[config.mk]
export PLATFORM = ihp-sg13g2
export DESIGN_NAME = i2c_master_byte
export DESIGN_NICKNAME = d
export VERILOG_FILES = /design/src/rtl/i2c_master_byte.sv
export SDC_FILE = /design/constraint.sdc
export NUM_CORES = 1
export LEC_CHECK = 0
export BUFFER_PORTS_ARGS = -buffer_cell sg13g2_buf_1
export CORE_ASPECT_RATIO = 0.5
export CORE_MARGIN = 20
export CORE_UTILIZATION = 35
export DETAILED_ROUTE_END_ITERATION = 6
export MAX_ROUTING_LAYER = Metal4
export PLACE_DENSITY_LB_ADDON = 0.25
export REMOVE_ABC_BUFFERS = 1
export SYNTH_ARGS = -nofsm -noshare
export SYNTH_HDL_FRONTEND = slang
export SYNTH_SLANG_ARGS = --single-unit
export TNS_END_PERCENT = 1
[constraint.sdc]
create_clock -name clk_i2c -period 1.2 [get_ports clk_i2c]
set_input_delay 0.18 -clock clk_i2c [delete_from_list [all_inputs] [get_ports clk_i2c]]
set_output_delay 0.18 -clock clk_i2c [all_outputs]
set_load 0.02 [all_outputs]
[src/rtl/i2c_master_byte.sv]
// Single-master I2C byte initiator: START, address+R/W, one data byte, STOP on
// open-drain SCL/SDA, with ACK checking and slave clock-stretch support.
module i2c_master_byte #(
  parameter int CLK_DIV        = 4,
  parameter int I2C_ADDR_WIDTH = 7,
  parameter int I2C_DATA_WIDTH = 8
) (
  input  logic                      clk_i2c,
  input  logic                      rst_i2c,
  input  logic                      cmd_valid,
  output logic                      cmd_ready,
  input  logic [I2C_ADDR_WIDTH-1:0] cmd_addr,
  input  logic                      cmd_rw,
  input  logic [I2C_DATA_WIDTH-1:0] cmd_wdata,
  output logic [I2C_DATA_WIDTH-1:0] rdata,
  output logic                      done,
  output logic                      nack_err,
  output logic                      busy,
  input  logic                      scl_i,
  input  logic                      sda_i,
  output logic                      scl_oe,
  output logic                      sda_oe
);

  localparam int DIVW = (CLK_DIV > 1) ? $clog2(CLK_DIV) : 1;
  localparam int AW   = I2C_ADDR_WIDTH + 1;
  localparam int DATW = I2C_DATA_WIDTH;
  localparam int BW   = $clog2((AW > DATW) ? AW : DATW) + 1;
  localparam logic [DIVW-1:0] DIV_LAST  = DIVW'(CLK_DIV - 1);
  localparam logic [DIVW-1:0] DIV_ONE   = DIVW'(1);
  localparam logic [BW-1:0]   ADDR_LAST = BW'(AW - 1);
  localparam logic [BW-1:0]   DATA_LAST = BW'(DATW - 1);
  localparam logic [BW-1:0]   BIT_ONE   = BW'(1);

  typedef enum logic [2:0] {
    ST_IDLE     = 3'd0,
    ST_START    = 3'd1,
    ST_ADDR     = 3'd2,
    ST_ADDR_ACK = 3'd3,
    ST_DATA     = 3'd4,
    ST_DATA_ACK = 3'd5,
    ST_STOP     = 3'd6,
    ST_DONE     = 3'd7
  } state_t;

  logic            rst_meta_r, rst_sync_r;
  logic            scl_meta_r, scl_sync_r, sda_meta_r, sda_sync_r;
  state_t          state_r, nxt_state_s;
  logic [DIVW-1:0] div_r, nxt_div_s;
  logic [1:0]      qtr_r, nxt_qtr_s;
  logic [BW-1:0]   bit_r, nxt_bit_s;
  logic [AW-1:0]   addr_sh_r, nxt_addr_sh_s;
  logic [DATW-1:0] data_sh_r, nxt_data_sh_s;
  logic [DATW-1:0] rdata_r, nxt_rdata_s;
  logic            rw_r, nxt_rw_s;
  logic            ready_r, nxt_ready_s;
  logic            busy_r, nxt_busy_s;
  logic            nack_r, nxt_nack_s;
  logic            done_r, nxt_done_s;
  logic            scl_oe_r, nxt_scl_oe_s;
  logic            sda_oe_r, nxt_sda_oe_s;
  logic            q_end_s, bit_phase_s, stretch_s;

  // Reset synchronizer: asserts immediately, releases on clk_i2c.
  always_ff @(posedge clk_i2c or negedge rst_i2c) begin
    if (!rst_i2c) begin
      {rst_meta_r, rst_sync_r} <= 2'b00;
    end else begin
      {rst_meta_r, rst_sync_r} <= {1'b1, rst_meta_r};
    end
  end

  // Two-flop synchronizers for the bus lines; idle bus reads high.
  always_ff @(posedge clk_i2c or negedge rst_sync_r) begin
    if (!rst_sync_r) begin
      {scl_meta_r, scl_sync_r, sda_meta_r, sda_sync_r} <= 4'b1111;
    end else begin
      {scl_meta_r, scl_sync_r, sda_meta_r, sda_sync_r} <= {scl_i, scl_meta_r, sda_i, sda_meta_r};
    end
  end

  // State, datapath and registered outputs.
  always_ff @(posedge clk_i2c or negedge rst_sync_r) begin
    if (!rst_sync_r) begin
      state_r   <= ST_IDLE;
      div_r     <= {DIVW{1'b0}};
      qtr_r     <= 2'd0;
      bit_r     <= {BW{1'b0}};
      addr_sh_r <= {AW{1'b0}};
      data_sh_r <= {DATW{1'b0}};
      rdata_r   <= {DATW{1'b0}};
      rw_r      <= 1'b0;
      ready_r   <= 1'b1;
      busy_r    <= 1'b0;
      nack_r    <= 1'b0;
      done_r    <= 1'b0;
      scl_oe_r  <= 1'b0;
      sda_oe_r  <= 1'b0;
    end else begin
      state_r   <= nxt_state_s;
      div_r     <= nxt_div_s;
      qtr_r     <= nxt_qtr_s;
      bit_r     <= nxt_bit_s;
      addr_sh_r <= nxt_addr_sh_s;
      data_sh_r <= nxt_data_sh_s;
      rdata_r   <= nxt_rdata_s;
      rw_r      <= nxt_rw_s;
      ready_r   <= nxt_ready_s;
      busy_r    <= nxt_busy_s;
      nack_r    <= nxt_nack_s;
      done_r    <= nxt_done_s;
      scl_oe_r  <= nxt_scl_oe_s;
      sda_oe_r  <= nxt_sda_oe_s;
    end
  end

  // Next-state, quarter timing and line drive (derived from next state so lines track quarters exactly).
  always_comb begin
    nxt_state_s   = state_r;
    nxt_div_s     = div_r;
    nxt_qtr_s     = qtr_r;
    nxt_bit_s     = bit_r;
    nxt_addr_sh_s = addr_sh_r;
    nxt_data_sh_s = data_sh_r;
    nxt_rdata_s   = rdata_r;
    nxt_rw_s      = rw_r;
    nxt_ready_s   = ready_r;
    nxt_busy_s    = busy_r;
    nxt_nack_s    = nack_r;
    nxt_done_s    = 1'b0;
    nxt_scl_oe_s  = 1'b0;
    nxt_sda_oe_s  = 1'b0;
    q_end_s       = (div_r == DIV_LAST);
    bit_phase_s   = (state_r == ST_ADDR) || (state_r == ST_ADDR_ACK) ||
                    (state_r == ST_DATA) || (state_r == ST_DATA_ACK);
    // A slave holding SCL low freezes the divider on the last clock of the high phase.
    stretch_s     = q_end_s && !scl_sync_r &&
                    ((bit_phase_s && (qtr_r == 2'd2)) || ((state_r == ST_STOP) && (qtr_r == 2'd1)));

    case (state_r)
      ST_IDLE: begin
        if (cmd_valid) begin
          nxt_state_s   = ST_START;
          nxt_div_s     = {DIVW{1'b0}};
          nxt_qtr_s     = 2'd0;
          nxt_bit_s     = {BW{1'b0}};
          nxt_addr_sh_s = {cmd_addr, cmd_rw};
          nxt_data_sh_s = cmd_wdata;
          nxt_rw_s      = cmd_rw;
          nxt_ready_s   = 1'b0;
          nxt_busy_s    = 1'b1;
          nxt_nack_s    = 1'b0;
        end else begin
          nxt_state_s = ST_IDLE;
        end
      end
      ST_DONE: begin
        nxt_done_s  = 1'b1;
        nxt_ready_s = 1'b1;
        nxt_busy_s  = 1'b0;
        nxt_state_s = ST_IDLE;
      end
      default: begin
        if (!q_end_s) begin
          nxt_div_s = div_r + DIV_ONE;
        end else if (stretch_s) begin
          nxt_div_s = div_r;
        end else begin
          nxt_div_s = {DIVW{1'b0}};
          nxt_qtr_s = qtr_r + 2'd1;
          case (state_r)
            ST_START: begin
              if (qtr_r == 2'd1) begin
                nxt_state_s = ST_ADDR;
                nxt_qtr_s   = 2'd0;
                nxt_bit_s   = {BW{1'b0}};
              end else begin
                nxt_state_s = ST_START;
              end
            end
            ST_ADDR: begin
              if (qtr_r == 2'd3) begin
                nxt_addr_sh_s = {addr_sh_r[AW-2:0], 1'b0};
                if (bit_r == ADDR_LAST) begin
                  nxt_state_s = ST_ADDR_ACK;
                end else begin
                  nxt_bit_s = bit_r + BIT_ONE;
                end
              end else begin
                nxt_state_s = ST_ADDR;
              end
            end
            ST_ADDR_ACK: begin
              if (qtr_r == 2'd3) begin
                if (sda_sync_r) begin
                  nxt_nack_s  = 1'b1;
                  nxt_state_s = ST_STOP;
                end else begin
                  nxt_state_s = ST_DATA;
                  nxt_bit_s   = {BW{1'b0}};
                end
              end else begin
                nxt_state_s = ST_ADDR_ACK;
              end
            end
            ST_DATA: begin
              if (qtr_r == 2'd3) begin
                nxt_data_sh_s = {data_sh_r[DATW-2:0], sda_sync_r};
                if (bit_r == DATA_LAST) begin
                  nxt_state_s = ST_DATA_ACK;
                  nxt_rdata_s = rw_r ? {data_sh_r[DATW-2:0], sda_sync_r} : rdata_r;
                end else begin
                  nxt_bit_s = bit_r + BIT_ONE;
                end
              end else begin
                nxt_state_s = ST_DATA;
              end
            end
            ST_DATA_ACK: begin
              if (qtr_r == 2'd3) begin
                nxt_nack_s  = nack_r | (!rw_r && sda_sync_r);
                nxt_state_s = ST_STOP;
              end else begin
                nxt_state_s = ST_DATA_ACK;
              end
            end
            ST_STOP: begin
              if (qtr_r == 2'd3) begin
                nxt_state_s = ST_DONE;
              end else begin
                nxt_state_s = ST_STOP;
              end
            end
            default: nxt_state_s = state_r;
          endcase
        end
      end
    endcase

    case (nxt_state_s)
      ST_START: nxt_sda_oe_s = (nxt_qtr_s == 2'd1);
      ST_ADDR: begin
        nxt_scl_oe_s = !nxt_qtr_s[1];
        nxt_sda_oe_s = !nxt_addr_sh_s[AW-1];
      end
      ST_DATA: begin
        nxt_scl_oe_s = !nxt_qtr_s[1];
        nxt_sda_oe_s = !nxt_rw_s && !nxt_data_sh_s[DATW-1];
      end
      ST_ADDR_ACK, ST_DATA_ACK: nxt_scl_oe_s = !nxt_qtr_s[1];
      ST_STOP: begin
        nxt_scl_oe_s = (nxt_qtr_s == 2'd0);
        nxt_sda_oe_s = !nxt_qtr_s[1];
      end
      default: begin
        nxt_scl_oe_s = 1'b0;
        nxt_sda_oe_s = 1'b0;
      end
    endcase
  end

  assign cmd_ready = ready_r;
  assign busy      = busy_r;
  assign done      = done_r;
  assign nack_err  = nack_r;
  assign rdata     = rdata_r;
  assign scl_oe    = scl_oe_r;
  assign sda_oe    = sda_oe_r;

endmodule

==> run metrics, run 1 <==
status=finished with violations; violated checks=setup timing; Die ar.=0.0236 mm^2; worst flop-to-flop path endpoint=sda_oe; fin nets=412; IO Pins=35; first-pass GRT wire length=15.3 mm; Clock Sinks=48; Synth Register Bits=48; CTS tree=built; vias in the first global route=2531; Max VDD drop=16.8 mV; DRT antenna net count=0; synthesized area=0.00439 mm^2; width of the die=198 um; pin count of the biggest net entering global routing=9; antenna violations before repair=0; worst endpoint required time=1.25 ns; Post-DP HPWL=7.14 mm; Netlist cell types=30; MaxCap Viol Count=0; CP Launch Type=flip-flop; clk buf depth=2; vias per cell=5.98; Max Clk Rate=0.799 GHz; Clock Tree Root=buf_8; mean post-synth cell area=17.1 um^2; Syn. warnings=1; WHS=0.109 ns; drt first pass iters=4; share of layout cells above drive strength 1=0.159; P&R area growth vs syn=30.4%; Final Cycle Share=1.04; n_taps=0; CTS buffer count=9; H-tree depth=3; CP Class=reg -> reg; Max-slew headroom=0.905; gr usage total=0.0779; R2R cell count=7; via count=2328; Chip Height=119 um; core footprint=0.0119 mm^2; worst-skew pair later-pin latency=0.17 ns; measured slew at the worst slew-check pin=0.238 ns; Final TNS setup=-0.153 ns; worst setup path startpoint=state_r[2]; Worst-path clk slew=0.03 ns; skew final=0.00499 ns; CP Data Arrival Time=1.31 ns; Worst Setup EP=sda_oe; RR Startpoint=state_r[2]; pins over their fanout limit=0; Final Setup Violations=6; DRC violation count after routing=0; Final Critical Period=1.25 ns; row cnt=20; DP Area=0.00518 mm^2; IO buf count=34; CP max FO=6; Total Routed Length=9.39 mm; Placement Setup Slack=-0.158 ns; Starting Density=0.367; setup ws final=-0.0519 ns; post-route cell area=0.00572 mm^2; total gr overflow=0; antenna cells=0; setup slack, reg-to-reg=-0.05 ns; RSZ-0062 raised after global routing=true; sequential element share of the synthesized area=0.536; Final Max Tran Viols=0; gpl congestion=0.629; worst min path class=in -> reg; CP Capture Type=flip-flop; wire length per cell=24.1 um; Synth Instances=256; DR iter-0 viols=106; final hold violation count=0; leakage=419 nW; PwrDens=976 mW/mm^2
-- where the power goes --
group	total [mW]	switching, mW	internal, mW
registers	2.81	0.155	2.65
clock network	0.940	0.388	0.551
logic	1.83	0.928	0.901
total	5.58	1.47	4.11
-- layer usage --
layer	routed length, um	track usage	part of all wire
Metal5	0	-	0
Metal4	139	0	0.015
Metal3	4250	0.0946	0.45
Metal2	5000	0.134	0.53
-- worst max-delay path: stages (launching register included) --
cell and delay [ns]:
dfrbpq_2 0.22, nor2b_2 0.16, nand4_1 0.20, nand3_1 0.12, nand4_1 0.11, mux2_1 0.16, o21ai_1 0.05, mux2_1 0.11
-- metrics by stage --
step                       util  power (mW)  instances
after floorplan               -        3.65        245
after global placement    0.434        4.31        363
after detailed placement  0.434        4.34        363
after CTS                 0.468        5.47        384
after global routing      0.479        5.84        389
final                     0.479        5.58        389
-- worst min path at each step --
| stage | start | end | slack (ns) | depth (start not counted) |
|---|---|---|---|---|
| floorplan | rst_meta_r | rst_sync_r | 0.18 | 0 |
| global placement | rst_meta_r | rst_sync_r | 0.18 | 0 |
| detailed placement | rst_meta_r | rst_sync_r | 0.19 | 0 |
| CTS | scl_i | scl_meta_r | 0.1 | 2 |
| global route | scl_i | scl_meta_r | 0.09 | 2 |
| finish | scl_i | scl_meta_r | 0.11 | 2 |
-- sequential cells by signal, summed over array words and instances, names as in the netlist, 2 cells and up --
register and cells:
addr_sh_r 8, data_sh_r 8, rdata 8, bit_r 4, state_r 3, div_r 2
qtr_r 2
-- synthesized netlist by cell type --
library cell	count	area share
nor3_2	3	0.011
buf_2	4	0.0083
dfrbpq_1	48	0.54
nand2b_1	6	0.012
and3_1	2	0.0058
nand2b_2	1	0.0033
and2_1	4	0.0083
and4_1	4	0.013
nand3_1	10	0.021
tiehi	1	0.0017
mux2_1	13	0.054
or4_1	1	0.0033
a21o_1	5	0.014
nand3b_1	4	0.012
nand4_1	5	0.012
buf_1	4	0.0066
nand2_1	42	0.069
nor2_1	13	0.022
inv_1	16	0.020
a21oi_1	9	0.019
nand2_2	2	0.0050
o21ai_1	21	0.043
or2_1	2	0.0041
nor3_1	5	0.010
buf_8	3	0.016
nor2b_1	6	0.012
a221oi_1	1	0.0033
a22oi_1	17	0.042
xnor2_1	1	0.0033
nor4_1	3	0.0074
-- timing repair --
action,in CTS,in global routing
hold buffers,0,0
setup buffers,12,5
setup endpoints to repair,21,25
endpoints found under the hold margin,0,0
pin swaps,12,10
gates resized for setup,21,22
-- area by class of cell --
type	count	area [um^2]
Fill cell	718	6220
Sequential cell	48	2360
Multi-Input combinational cell	180	1890
Timing Repair Buffer	135	1160
Clock buffer	9	212
Inverter	16	87.1
Tie cell	1	7.26
-- layout by cell type, fill, tap and decap left out, types with 2 or more instances in the layout --
master      n
a21o_1      4
a21oi_1     9
a22oi_1    17
and2_1      2
and2_2      2
and3_1      2
and4_1      4
buf_1     111
buf_2      12
buf_4       4
buf_8      17
dfrbpq_1   43
dfrbpq_2    5
inv_1      16
mux2_1     13
nand2_1    39
nand2_2     5
nand2b_1    6
nand3_1    10
nand3b_1    4
nand4_1     5
nor2_1     10
nor2_2      3
nor2b_1     2
nor2b_2     4
nor3_1      2
nor3_2      6
nor4_2      2
o21ai_1    21
or2_1       2
-- kinds of logic after synthesis --
logic type,Yosys count,synth area share
xor gates and xnor gates,1,0.00331
DFF,48,0.536
muxes,13,0.0538
and+or+nand+nor,113,0.232
buffers and inverters,27,0.0509
other,1,0.00165
AOI/OAI and AO/OA,53,0.122
No activity file was read; power rests on OpenSTA's default activity.
==> run 2, diff against run 1 <==
Settings changed: BUFFER_PORTS_ARGS -buffer_cell sg13g2_buf_1 to -buffer_cell sg13g2_buf_2, CORE_MARGIN 20 to 22.
==> run 2 against run 1 <==
Compared with the run above:
- the run still ends with setup timing unresolved
- power rose by 1.7%
- critical path depth is 1 higher
- setup slack worse by 0.065 ns
- routed wire length up 3.4%
- clock skew down 0.0019 ns
- clock power is 0.9% higher
- maximum frequency shrank 4.9%
- first-iteration DRC count rose by 39%
- highest routed layer unchanged
- hold slack improved by 0.0055 ns
- sequential share of layout area decreased by 1.0 points
- global-route usage fell by 0.58 points
- non-clock buffer count is 11 higher
- critical endpoint unchanged
==> run metrics, run 2 (synthesis results as in run 1) <==
ordered list of cells on the worst path=buf_8 > nor2b_2 > nand4_1 > nand3_1 > nand4_1 > mux2_1 > o21ai_1 > mux2_1; worst min path class=in -> reg; Final Cycle Share=1.10 (+0.0543); wire length per cell=24.3 um (+0.56%); hold path endpoint=sda_meta_r; DRT antenna net count=0 (unchanged); status=finished with violations; antenna violations before repair=0 (unchanged); clock share of power=0.167 (about the same); Logic pwr share=0.335 (+0.007); DRC violation count after routing=0 (unchanged); setup slack, reg-to-reg=-0.12 ns (-0.07 ns); gr usage total=0.0721 (-0.00575); Die ar.=0.0249 mm^2 (+5.4%); CP Class=reg -> reg; Post-DP HPWL=7.16 mm (+0.33%); worst-skew pair later-pin latency=0.17 ns (about the same); CP max stage delay=0.22 ns (about the same); Hold Path Cell Cnt=2 (unchanged); total gr overflow=0 (unchanged); setup ws final=-0.117 ns (-0.0651 ns); Total Routed Length=9.71 mm (+3.4%); CP Launch Type=flip-flop; final hold violation count=0 (unchanged); slowest stage cell, crit path=dfrbpq_2; switching pwr=1.53 mW (+3.9%); Max Clk Rate=0.759 GHz (-4.9%); DR iter-0 viols=147 (+39%); Worst-path clk slew=0.03 ns (about the same); first-pass GRT wire length=15.2 mm (-0.24%); commonest cells after routing, fill and taps aside=82 x buf_1, 54 x buf_2, 43 x dfrbpq_1; Max VDD drop=16.1 mV (-4.1%); vias per cell=5.95 (-0.58%); WL Metal3=4.39 mm (+3.4%); measured slew at the worst slew-check pin=0.238 ns (-0.000878 ns); pins over their fanout limit=0 (unchanged); MaxCap Viol Count=0 (unchanged); HP Start=sda_i; Non-Filler Instances=400 (+2.8%); IO buf count=34 (unchanged); core footprint=0.0119 mm^2 (unchanged); violated checks=setup timing; Final TNS setup=-0.311 ns (-0.159 ns); drt first pass iters=4 (unchanged); CP Capture Type=flip-flop; Chip Height=123 um (+3.4%); WL Metal4=255 um (+83%); Clock Tree Root=buf_8; dpl cells=366 (+0.83%); clk buf depth=2 (unchanged); row cnt=20 (unchanged); Seq pwr share=0.498 (-0.006); share of layout cells above drive strength 1=0.265 (+0.106); n_taps=0 (unchanged); worst flop-to-flop path endpoint=sda_oe; CP Data Arrival Time=1.37 ns (+0.06 ns); most common cell after layout, fill and taps aside=buf_1; R2R cell count=8 (+1); skew final=0.00311 ns (-0.00188 ns); Starting Density=0.367 (unchanged); Final Critical Period=1.32 ns (+0.0651 ns); Routed Metal2 length=5.06 mm (+1.2%); pin count of the biggest net entering global routing=9 (unchanged); Fillers=684 (-4.7%); PwrDens=968 mW/mm^2 (-0.74%); RSZ-0062 raised after global routing=true; Final Setup Violations=6 (unchanged); H-tree depth=3 (unchanged); vias in the first global route=2490 (-1.6%); Clock Sinks=48 (unchanged); IO Pins=35 (unchanged); CTS buffer count=9 (unchanged); Util after Layout=0.491 (+0.0119); gpl congestion=0.620 (-1.5%); antenna cells=0 (unchanged); fin nets=423 (+2.7%); Final Max Tran Viols=0 (unchanged); Design Power=5.68 mW (+1.7%); leakage=417 nW (-0.49%); RR Startpoint=qtr_r[0]; CP max FO=6 (unchanged); Internal Pwr Total=4.15 mW (+0.94%); P&R area growth vs syn=33.6%; via count=2380 (+2.2%); Max-slew headroom=0.905 (about the same); worst endpoint required time=1.26 ns (about the same); switching part of the total=0.269 (+0.00563); CTS tree=built; width of the die=202 um (+2.0%)
## run 2: changes by cell type in the layout (fill, tap and decap cells not counted), sizes merged
cell  previous run  this run
buf            144       155
## run 2: worst max-delay path: cells and delay by family (launching register included)
family	cells	cell delay, ns
compound gates	1	0.05
buf+inv	1	0.09
flops	1	0.22
mux	2	0.28
simple gates	4	0.56
## run 2: cell type report
class | instances | area [um^2] | area share
clock buffers | 9 | 212 | 0.0362
inverters | 16 | 90.7 | 0.0155
multi-input cells | 180 | 1910 | 0.325
flip-flops and latches | 48 | 2360 | 0.403
tie cells | 1 | 7.26 | 0.00124
repair buffers | 146 | 1280 | 0.219
## run 2: repair_timing
| item | in CTS | in global routing |
|---|---|---|
| hold buffers | 0 | 0 |
| pin swaps | 10 | 18 |
| setup endpoints to repair | 22 | 26 |
| gates resized for setup | 20 | 23 |
| setup buffers | 18 | 9 |
| cloned | 0 | 0 |
## run 2: per-layer routing
| layer | track usage | share of wire | vias up |
|---|---|---|---|
| Metal5 | - | 0 | - |
| Metal4 | 0.000885 | 0.026 | 0 |
| Metal3 | 0.0856 | 0.45 | 57 |
| Metal2 | 0.126 | 0.52 | 1103 |
| Metal1 | - | - | 1220 |
## run 2: power by group through the flow
stage	Sequential, mW	Combinational [mW]	Clock [mW]
2_1_floorplan	2.90	0.746	0
3_3_place_gp	2.81	1.55	0
3_5_place_dp	2.82	1.55	0
4_1_cts	2.82	1.72	0.970
5_1_grt	2.85	2.08	1.02
6_report	2.83	1.90	0.948
## run 2: how the worst max path moves through the flow
| stage | start | to | slack, ns |
|---|---|---|---|
| after floorplan | state_r[1] | sda_oe | -0.13 |
| after global placement | state_r[1] | sda_oe | -0.13 |
| after detailed placement | state_r[1] | sda_oe | -0.14 |
| after CTS | state_r[0] | bit_r[2] | -0.02 |
| after global routing | state_r[2] | sda_oe | -0.16 |
| final | qtr_r[0] | sda_oe | -0.12 |
## run 2: metrics by stage
step	cell area [um^2]	setup slack, ns	hold slack [ns]
floorplan	4250	-0.128	0.184
global placement	5270	-0.130	0.185
detailed placement	5270	-0.142	0.188
CTS	5710	-0.0231	0.105
global route	5860	-0.164	0.101
finish	5860	-0.117	0.115
==> run 3, diff against run 2 <==
Settings changed: CORE_UTILIZATION 35 to 50, RECOVER_POWER set to 25, SLEW_MARGIN set to 0.
==> run 3 against run 2 <==
Compared with the run above:
- the flow still finishes with violations (setup timing)
- cell area is 4.4% lower
- register-to-register slack better by 0.07 ns
- clock skew is 0.0020 ns higher
- setup slack better by 0.071 ns
- critical endpoint unchanged
==> run metrics, run 3 (synthesis results as in run 1) <==
status=finished with violations; violated checks=setup timing; RSZ-0062 raised after global routing=true; Max Clk Rate=0.802 GHz (+5.7%); via count=2366 (-0.59%); skew final=0.00507 ns (+0.00196 ns); Design Power=5.15 mW (-9.3%); row cnt=17 (-15%); PwrDens=919 mW/mm^2 (-5.1%); ordered list of cells on the worst path=buf_2 > buf_1 > nand2b_1 > nor3_1 > nor4_2 > o21ai_1 > o21ai_1 > mux2_1; DR iter-0 viols=158 (+7.5%); gpl congestion=0.655 (+5.7%); DRT antenna net count=0 (unchanged); pin count of the biggest net entering global routing=9 (unchanged); CP Launch Type=flip-flop; vias in the first global route=2339 (-6.1%); gr usage total=0.0904 (+0.0183); final hold violation count=0 (unchanged); H-tree depth=3 (unchanged); CP Capture Type=flip-flop; Final Cycle Share=1.04 (-0.0588); measured slew at the worst slew-check pin=0.227 ns (-0.0109 ns); CP max FO=6 (unchanged); Max-slew headroom=0.910 (+0.00434); hold buffers post-CTS=0 (unchanged); vias per cell=6.19 (+4.1%); P&R area growth vs syn=27.7%; IO Pins=35 (unchanged); fin nets=405 (-4.3%); WL Metal3=4.06 mm (-7.5%); n_taps=0 (unchanged); Die ar.=0.0195 mm^2 (-22%); worst endpoint required time=1.31 ns (+0.05 ns); Chip Height=110 um (-10%); Fillers=404 (-41%); CTS tree=built; core footprint=0.00848 mm^2 (-29%); antenna violations before repair=0 (unchanged); DP Area=0.00524 mm^2 (-0.62%); CP Class=reg -> reg; commonest cells after routing, fill and taps aside=66 x buf_1, 51 x buf_2, 42 x dfrbpq_1; Total Routed Length=9.21 mm (-5.2%); crit-path most repeated cell=o21ai_1; Final Critical Period=1.25 ns (-0.0706 ns); slowest stage cell, crit path=dfrbpq_2; CP max stage delay=0.21 ns (about the same); Final Setup Violations=4 (-2); worst min path class=in -> reg; CTS buffer count=9 (unchanged); Util after Layout=0.661 (+0.170); Routed Metal2 length=4.80 mm (-5.3%); drt first pass iters=4 (unchanged); IO buf count=34 (unchanged); Clock Tree Root=buf_4; DRC violation count after routing=0 (unchanged); worst-skew pair later-pin latency=0.23 ns (+0.06 ns); WHS=0.0534 ns (-0.0612 ns); Non-Filler Instances=382 (-4.5%); CP Data Arrival Time=1.36 ns (about the same); total gr overflow=0 (unchanged); Starting Density=0.517 (+0.150); clk buf depth=2 (unchanged); Clock Sinks=48 (unchanged); MaxCap Viol Count=0 (unchanged); Worst-path clk slew=0.05 ns (+0.02 ns); wire length per cell=24.1 um (-0.70%); setup ws final=-0.0464 ns (+0.0706 ns); RR Startpoint=qtr_r[0]; dpl cells=361 (-1.4%); WL Metal4=351 um (+38%); Post-DP HPWL=7.11 mm (-0.73%); share of layout cells above drive strength 1=0.257 (-0.00846); pins over their fanout limit=0 (unchanged); leakage=218 nW (-48%); HP Start=scl_i; Final Max Tran Viols=0 (unchanged); first-pass GRT wire length=14.5 mm (-4.8%); width of the die=176 um (-13%); antenna cells=0 (unchanged); post-route cell area=0.00560 mm^2 (-4.4%); most common cell after layout, fill and taps aside=buf_1; worst setup path startpoint=qtr_r[0]; Max VDD drop=9.59 mV (-41%)
==> run 3: cell types whose count changed in the layout (fill, tap and decap cells not counted), sizes merged <==
| cell | previous run | this run |
|---|---|---|
| buf | 155 | 137 |
==> run 3: metal layers <==
metal	vias to the layer above	share of wire	global-route usage
Metal4	0	0.038	0.000469
Metal1	1189	-	-
Metal3	85	0.44	0.105
Metal5	-	0	-
Metal2	1092	0.52	0.162
==> run 3: worst max-delay path: cells and delay by family, from the launching register on <==
family,cells,cell delay [ns]
muxes,1,0.12
DFF,1,0.21
AOI/OAI and AO/OA,2,0.31
buffers and inverters,2,0.16
and+or+nand+nor,3,0.34
==> run 3: stage by stage <==
stage | TNS [ns] | setup slack (ns)
floorplan | -0.692 | -0.128
detailed placement | -0.657 | -0.114
finish | -0.0572 | -0.0464
CTS | -0.000433 | -0.000433
global route | -0.788 | -0.117
global placement | -0.235 | -0.0922
==> run 3: worst paths after layout <==
path | end | slack (ns) | cells past startpoint
worst min-delay path | scl_meta_r | 0.05 | 2
worst max register to register | sda_oe | -0.05 | 8
worst min register to register | sda_sync_r | 0.20 | 0
worst max-delay path | sda_oe | -0.05 | 8
min in group asynchronous | rst_meta_r | 0.14 | 1
max in group asynchronous | addr_sh_r[1] | 0.28 | 2
==> run 3: where the power goes <==
part / switching, mW / internal (mW)
clock: 0.326 / 0.275
combinational: 0.880 / 0.835
sequential: 0.182 / 2.65
total: 1.39 / 3.76
==> run 3: layout make-up <==
type | instances | area, um^2 | area share
Clock buffer | 9 | 131 | 0.0233
Inverter | 16 | 88.9 | 0.0159
Multi-Input combinational cell | 180 | 1870 | 0.333
Sequential cell | 48 | 2360 | 0.422
Tie cell | 1 | 7.26 | 0.00130
Timing Repair Buffer | 128 | 1150 | 0.205
==> run 3: what timing repair did <==
item,in CTS,in global routing
pin swaps,15,6
gates resized for setup,22,15
setup buffers,11,1
setup endpoints to repair,28,31
